--- src/rtl/dispensador_cambio.sv ---
// Change-note payout controller: runs the dispenser motor once per note and confirms each note at the exit sensor.
// Optional build macro CAMBIO_REINTENTO_EN allows one extra motor attempt per note before declaring a jam.
module dispensador_cambio #(
  parameter int MOTOR_CICLOS = 4,
  parameter int TIMEOUT      = 16,
  parameter int PAUSA_CICLOS = 2
) (
  input  logic       clk,
  input  logic       reset,
  input  logic       inicio,
  input  logic [2:0] vuelto,
  input  logic       sensor_billete,
  output logic       motor,
  output logic       ocupado,
  output logic       listo,
  output logic       falla,
  output logic [2:0] entregados
);

  localparam int MAX_MP = (MOTOR_CICLOS > PAUSA_CICLOS) ? MOTOR_CICLOS : PAUSA_CICLOS;
  localparam int MAX_C  = (MAX_MP > TIMEOUT) ? MAX_MP : TIMEOUT;
  localparam int CW     = (MAX_C > 1) ? $clog2(MAX_C) : 1;

  localparam logic [CW-1:0] MOTOR_FIN   = CW'(MOTOR_CICLOS - 1);
  localparam logic [CW-1:0] TIMEOUT_FIN = CW'(TIMEOUT - 1);
  localparam logic [CW-1:0] PAUSA_FIN   = CW'(PAUSA_CICLOS - 1);

  typedef enum logic [2:0] {
    REPOSO = 3'd0,
    MOTOR  = 3'd1,
    ESPERA = 3'd2,
    PAUSA  = 3'd3,
    FIN    = 3'd4,
    FALLA  = 3'd5
  } estado_t;

  estado_t       estado_q, estado_d;
  logic [CW-1:0] cnt_q, cnt_d;
  logic [2:0]    pendiente_q, pendiente_d;
  logic [2:0]    entregados_q, entregados_d;
  logic          visto_q, visto_d;
  logic          sens_q, sens_prev_q;
  logic          motor_q, motor_d;
  logic          ocupado_q, ocupado_d;
  logic          listo_q, listo_d;
  logic          falla_q, falla_d;
  logic          flanco_s;
  logic          en_intento_s;

`ifdef CAMBIO_REINTENTO_EN
  logic          reintento_q, reintento_d;
`endif

  assign flanco_s     = sens_q & ~sens_prev_q;
  assign en_intento_s = (estado_q == MOTOR) || (estado_q == ESPERA);

  // Registered exit sensor and its previous sample for rising-edge detection.
  always_ff @(posedge clk or posedge reset) begin
    if (reset) begin
      sens_q      <= 1'b0;
      sens_prev_q <= 1'b0;
    end else begin
      sens_q      <= sensor_billete;
      sens_prev_q <= sens_q;
    end
  end

  // State, timer, note counters and registered outputs.
  always_ff @(posedge clk or posedge reset) begin
    if (reset) begin
      estado_q     <= REPOSO;
      cnt_q        <= '0;
      pendiente_q  <= 3'd0;
      entregados_q <= 3'd0;
      visto_q      <= 1'b0;
      motor_q      <= 1'b0;
      ocupado_q    <= 1'b0;
      listo_q      <= 1'b0;
      falla_q      <= 1'b0;
    end else begin
      estado_q     <= estado_d;
      cnt_q        <= cnt_d;
      pendiente_q  <= pendiente_d;
      entregados_q <= entregados_d;
      visto_q      <= visto_d;
      motor_q      <= motor_d;
      ocupado_q    <= ocupado_d;
      listo_q      <= listo_d;
      falla_q      <= falla_d;
    end
  end

`ifdef CAMBIO_REINTENTO_EN
  // Marks that the current note has already used its single retry.
  always_ff @(posedge clk or posedge reset) begin
    if (reset) begin
      reintento_q <= 1'b0;
    end else begin
      reintento_q <= reintento_d;
    end
  end
`endif

  // Next-state logic; outputs are decoded from the next state so they change on the same edge.
  always_comb begin
    estado_d     = estado_q;
    cnt_d        = cnt_q;
    pendiente_d  = pendiente_q;
    entregados_d = entregados_q;
    visto_d      = visto_q | (flanco_s & en_intento_s);
`ifdef CAMBIO_REINTENTO_EN
    reintento_d  = reintento_q;
`endif

    case (estado_q)
      REPOSO, FALLA: begin
        if (inicio && (vuelto != 3'd0)) begin
          pendiente_d  = vuelto;
          entregados_d = 3'd0;
          cnt_d        = '0;
          visto_d      = 1'b0;
`ifdef CAMBIO_REINTENTO_EN
          reintento_d  = 1'b0;
`endif
          estado_d     = MOTOR;
        end else if (inicio && (estado_q == REPOSO)) begin
          entregados_d = 3'd0;
          estado_d     = FIN;
        end else begin
          estado_d     = estado_q;
        end
      end

      MOTOR: begin
        if (cnt_q == MOTOR_FIN) begin
          cnt_d    = '0;
          estado_d = ESPERA;
        end else begin
          cnt_d    = cnt_q + {{(CW-1){1'b0}}, 1'b1};
        end
      end

      ESPERA: begin
        if (visto_q || flanco_s) begin
          pendiente_d  = pendiente_q - 3'd1;
          entregados_d = entregados_q + 3'd1;
          visto_d      = 1'b0;
          cnt_d        = '0;
`ifdef CAMBIO_REINTENTO_EN
          reintento_d  = 1'b0;
`endif
          estado_d     = PAUSA;
        end else if (cnt_q == TIMEOUT_FIN) begin
          cnt_d   = '0;
          visto_d = 1'b0;
`ifdef CAMBIO_REINTENTO_EN
          if (!reintento_q) begin
            reintento_d = 1'b1;
            estado_d    = PAUSA;
          end else begin
            estado_d    = FALLA;
          end
`else
          estado_d = FALLA;
`endif
        end else begin
          cnt_d = cnt_q + {{(CW-1){1'b0}}, 1'b1};
        end
      end

      PAUSA: begin
        visto_d = 1'b0;
        if (cnt_q == PAUSA_FIN) begin
          cnt_d = '0;
          if (pendiente_q == 3'd0) begin
            estado_d = FIN;
          end else begin
            estado_d = MOTOR;
          end
        end else begin
          cnt_d = cnt_q + {{(CW-1){1'b0}}, 1'b1};
        end
      end

      FIN: begin
        estado_d = REPOSO;
      end

      default: begin
        estado_d = REPOSO;
        cnt_d    = '0;
      end
    endcase

    motor_d   = (estado_d == MOTOR);
    ocupado_d = (estado_d == MOTOR) || (estado_d == ESPERA) || (estado_d == PAUSA);
    listo_d   = (estado_d == FIN);
    falla_d   = (estado_d == FALLA);
  end

  assign motor      = motor_q;
  assign ocupado    = ocupado_q;
  assign listo      = listo_q;
  assign falla      = falla_q;
  assign entregados = entregados_q;

endmodule

--- config.mk ---
export PLATFORM = asap7
export DESIGN_NAME = dispensador_cambio
export DESIGN_NICKNAME = d
export VERILOG_FILES = /design/src/rtl/dispensador_cambio.sv
export SDC_FILE = /design/constraint.sdc
export NUM_CORES = 1
export LEC_CHECK = 0
export BUFFER_PORTS_ARGS = -buffer_cell BUFx2_ASAP7_75t_R
export CORE_ASPECT_RATIO = 0.9
export CORE_UTILIZATION = 63
export CORNER = TC
export DETAILED_ROUTE_END_ITERATION = 10
export PLACE_DENSITY = 0.83
export SKIP_LAST_GASP = 1
export SYNTH_ARGS = -nofsm -noshare
export SYNTH_HDL_FRONTEND = slang
export SYNTH_SLANG_ARGS = --single-unit
--- constraint.sdc ---
# times in ps, capacitances in fF
create_clock -name clk -period 574 [get_ports clk]
set_input_delay 57.4 -clock clk [delete_from_list [all_inputs] [get_ports clk]]
set_output_delay 57.4 -clock clk [all_outputs]
set_load 0.5 [all_outputs]
==> impl_metrics.ini <==
[final_layout]
nFillCells = 146
post_route_cells_drive_above_1_share_pct = 28.7
nNetsFinal = 172
n_antenna_cell = 0
syn2layout_area_growth_pct = 12.6
postLayoutCoreUtil_pct = 75.4
final_area_sq_um = 20.6
stdcell_count = 200

[yosys]
ys.flop_type = DFFASRHQNx1
synth_compound_area_share_pct = 26.5
synth_area_leaders = DFFASRHQNx1 41%, AO21x1 5.7%, INVx1 5.3%, OA21x2 4.5%, AND3x1 3.8%
yosysMostFrequentCell = INVx1
synth-simple-area-share_pct = 19.2
synthArstFlopShare_pct = 100
syn_avg_cell_area_sq_um = 0.136
synth-xor-area-share_pct = 1.75
synthAdderAreaFrac_pct = 0
synth_warnings = 1
ys_types = 34
synth.cell_area_sq_um = 18.3
ys_seq_area_share_pct = 41.5
synth_top_cells_by_count = 22 x INVx1, 20 x DFFASRHQNx1, 12 x AO21x1
synth_area_leader_cell = DFFASRHQNx1
syn-instance-count = 134
synthDominantCellAreaShare_pct = 41.5
synth_comb_area_leader = compound AO/OA/AOI/OAI gates
ys_ff_latch = 20

[placement]
gp_congestion = 0.518
post-dp-hpwl_um = 234
post-place-cells = 195
place_area_sq_um = 20.2
detailedPlace.worstSlack_ps = 263
portBuffers = 13

[sta]
fin_crit_ps = 311
finalSetupTns_ps = 0
tightestPinTransition_ps = 163
setup_viol = 0
slew_headroom_pct = 49.0
fmax_ghz = 3.22
finalCritPeriodShare_pct = 54.2
setup_ws_ps = 263
grt_setup_unrepaired = no
hold_ws_ps = 18.7
finClkSkew_ps = 5.20
hold_viol_final = 0
drv_slew = 0

[detailed_routing]
route.detailed.drc = 0
final_antenna_net_count = 0
drt-pass1-iter-count = 4
wl_per_cell_um = 1.48
wl_um = 295
vias = 1287
drtIter0Drc = 58
post_drt_via_cell_ratio = 6.44

[floorplanning]
rows = 18
initial_utilization_pct = 67.0
dieArea_sq_um = 54.6
io_pins = 14
core_sq_um = 27.3
die_h_um = 7.11
chipWidth_um = 7.68

[power]
total_power_mw = 0.217
p_per_area_nw_per_um2 = 10500
ir_worst_vdd_v = 0.00528
p_leak_nw = 13.1

[run]
drv_cap = 0

[setup_path]
cp-start-kind = register
crit_path_end_kind = register
reg2reg_to = entregados[2]$_DFFE_PP0P_
cp_slowest_cell = DFFASRHQNx1
r2r_slack_ps = 263
required_ps = 608
crit_chain = NOR2x1, AO32x1, OA21x2, OAI21x1
critPathKind = reg -> reg
reg2reg_from = estado_q[1]$_DFF_PP0_
cpPeakStageDelay_ps = 106
crit_path_max_fanout = 12
ff2ff_path_depth = 4
arrival_ps = 345

[cts]
cts_buffer_depth = 2
numClockSinks = 20
cts_buffers = 3
path_clk_slew_ps = 38
root_buffer = BUFx2
h-tree-depth = 1
clock_latency_ps = 48
cts_tree = done

[min_path]
hold_path_startpoint = sensor_billete
whs_endpoint = sens_q$_DFF_PP0_
worstHoldPathCells = 2
hold_class = in -> reg

[outcome]
status = finished clean

[global_route]
grt_first_pass_wirelength_um = 508
grt_max_degree = 21
track_usage_pct = 7.15
grt_pass1_vias = 1188
grt_overflow = 0
==> worst max-delay path by stage <==
stage                           from                        end  slack, ps  cells past startpoint
6_report       estado_q[1]$_DFF_PP0_  entregados[2]$_DFFE_PP0P_        263                      4
3_3_place_gp   estado_q[1]$_DFF_PP0_  entregados[2]$_DFFE_PP0P_        271                      4
3_5_place_dp   estado_q[1]$_DFF_PP0_  entregados[2]$_DFFE_PP0P_        263                      4
2_1_floorplan  estado_q[0]$_DFF_PP0_  entregados[2]$_DFFE_PP0P_        315                      7
5_1_grt        estado_q[1]$_DFF_PP0_  entregados[2]$_DFFE_PP0P_        252                      4
4_1_cts        estado_q[1]$_DFF_PP0_  entregados[2]$_DFFE_PP0P_        266                      4
==> logic make-up (layout without fill, tap and decap cells) <==
logic type | after synthesis | count (layout)
flops | 20 | 20
xor+xnor | 2 | 2
other cells | 1 | 20
compound gates | 42 | 42
buf+inv | 31 | 42
simple gates | 38 | 38
==> power breakdown <==
group | switching [mW] | internal, mW | total (mW)
clock network | 0.0136 | 0.00616 | 0.0197
logic | 0.0609 | 0.0618 | 0.123
registers | 0.0196 | 0.0551 | 0.0747
total | 0.0941 | 0.123 | 0.217
==> critical path, delay by kind of cell (launching register included) <==
family | cells | cell delay, ps
simple gates | 1 | 62
flops | 1 | 106
compound gates | 3 | 125
==> flip-flops by register name, indices dropped and copies added, names as in the netlist, 3 cells and up <==
signal,flops
cnt_q,4
entregados,3
estado_q,3
pendiente_q,3
==> cells in the final DEF (no fill, tap or decap), types with 2 or more instances in the layout <==
| master | netlist | routed |
|---|---|---|
| AO32x1 | 3 | 3 |
| NOR2x1 | 6 | 6 |
| AO221x1 | 2 | 2 |
| INVx3 | 1 | 2 |
| BUFx2 | 1 | 17 |
| AND4x1 | 3 | 3 |
| AOI21x1 | 3 | 3 |
| AND3x1 | 8 | 8 |
| OR2x2 | 4 | 4 |
| TIEHIx1 | 1 | 20 |
| INVx1 | 22 | 22 |
| DFFASRHQNx1 | 20 | 20 |
| AO21x1 | 12 | 12 |
| OA21x2 | 8 | 8 |
| AND2x2 | 7 | 7 |
| OR3x1 | 2 | 2 |
| NAND2x1 | 5 | 5 |
| OAI21x1 | 6 | 6 |
==> metal layers <==
metal  part of all wire (%)  GRT usage [%]  wire length [um]  vias up
M4                      9.5           1.83                28       19
M7                        0              0                 0        -
M3                       52           15.1               153       85
M6                        0              0                 0        0
M2                       34           15.2               100      692
M1                        -              -                 -      491
M5                      4.4           2.60                13        0
==> repair_timing <==
| action | in CTS | in global routing |
|---|---|---|
| endpoints found under the setup margin | 0 | 0 |
| endpoints found under the hold margin | 0 | 1 |
| resized for setup | 0 | 0 |
| hold buffers | 0 | 1 |
| setup buffers | 0 | 0 |
==> final cells by class <==
class	count	area (sq um)	area share, %
timing repair buffer	14	1.02	4.96
clock buffer	3	0.219	1.06
clock inverter	1	0.0729	0.354
sequential	20	7.58	36.8
multi-input combinational	82	8.68	42.1
inverter	24	1.09	5.31
tap	36	1.05	5.10
tie	20	0.875	4.25
Power figures use the tool's default switching activity.
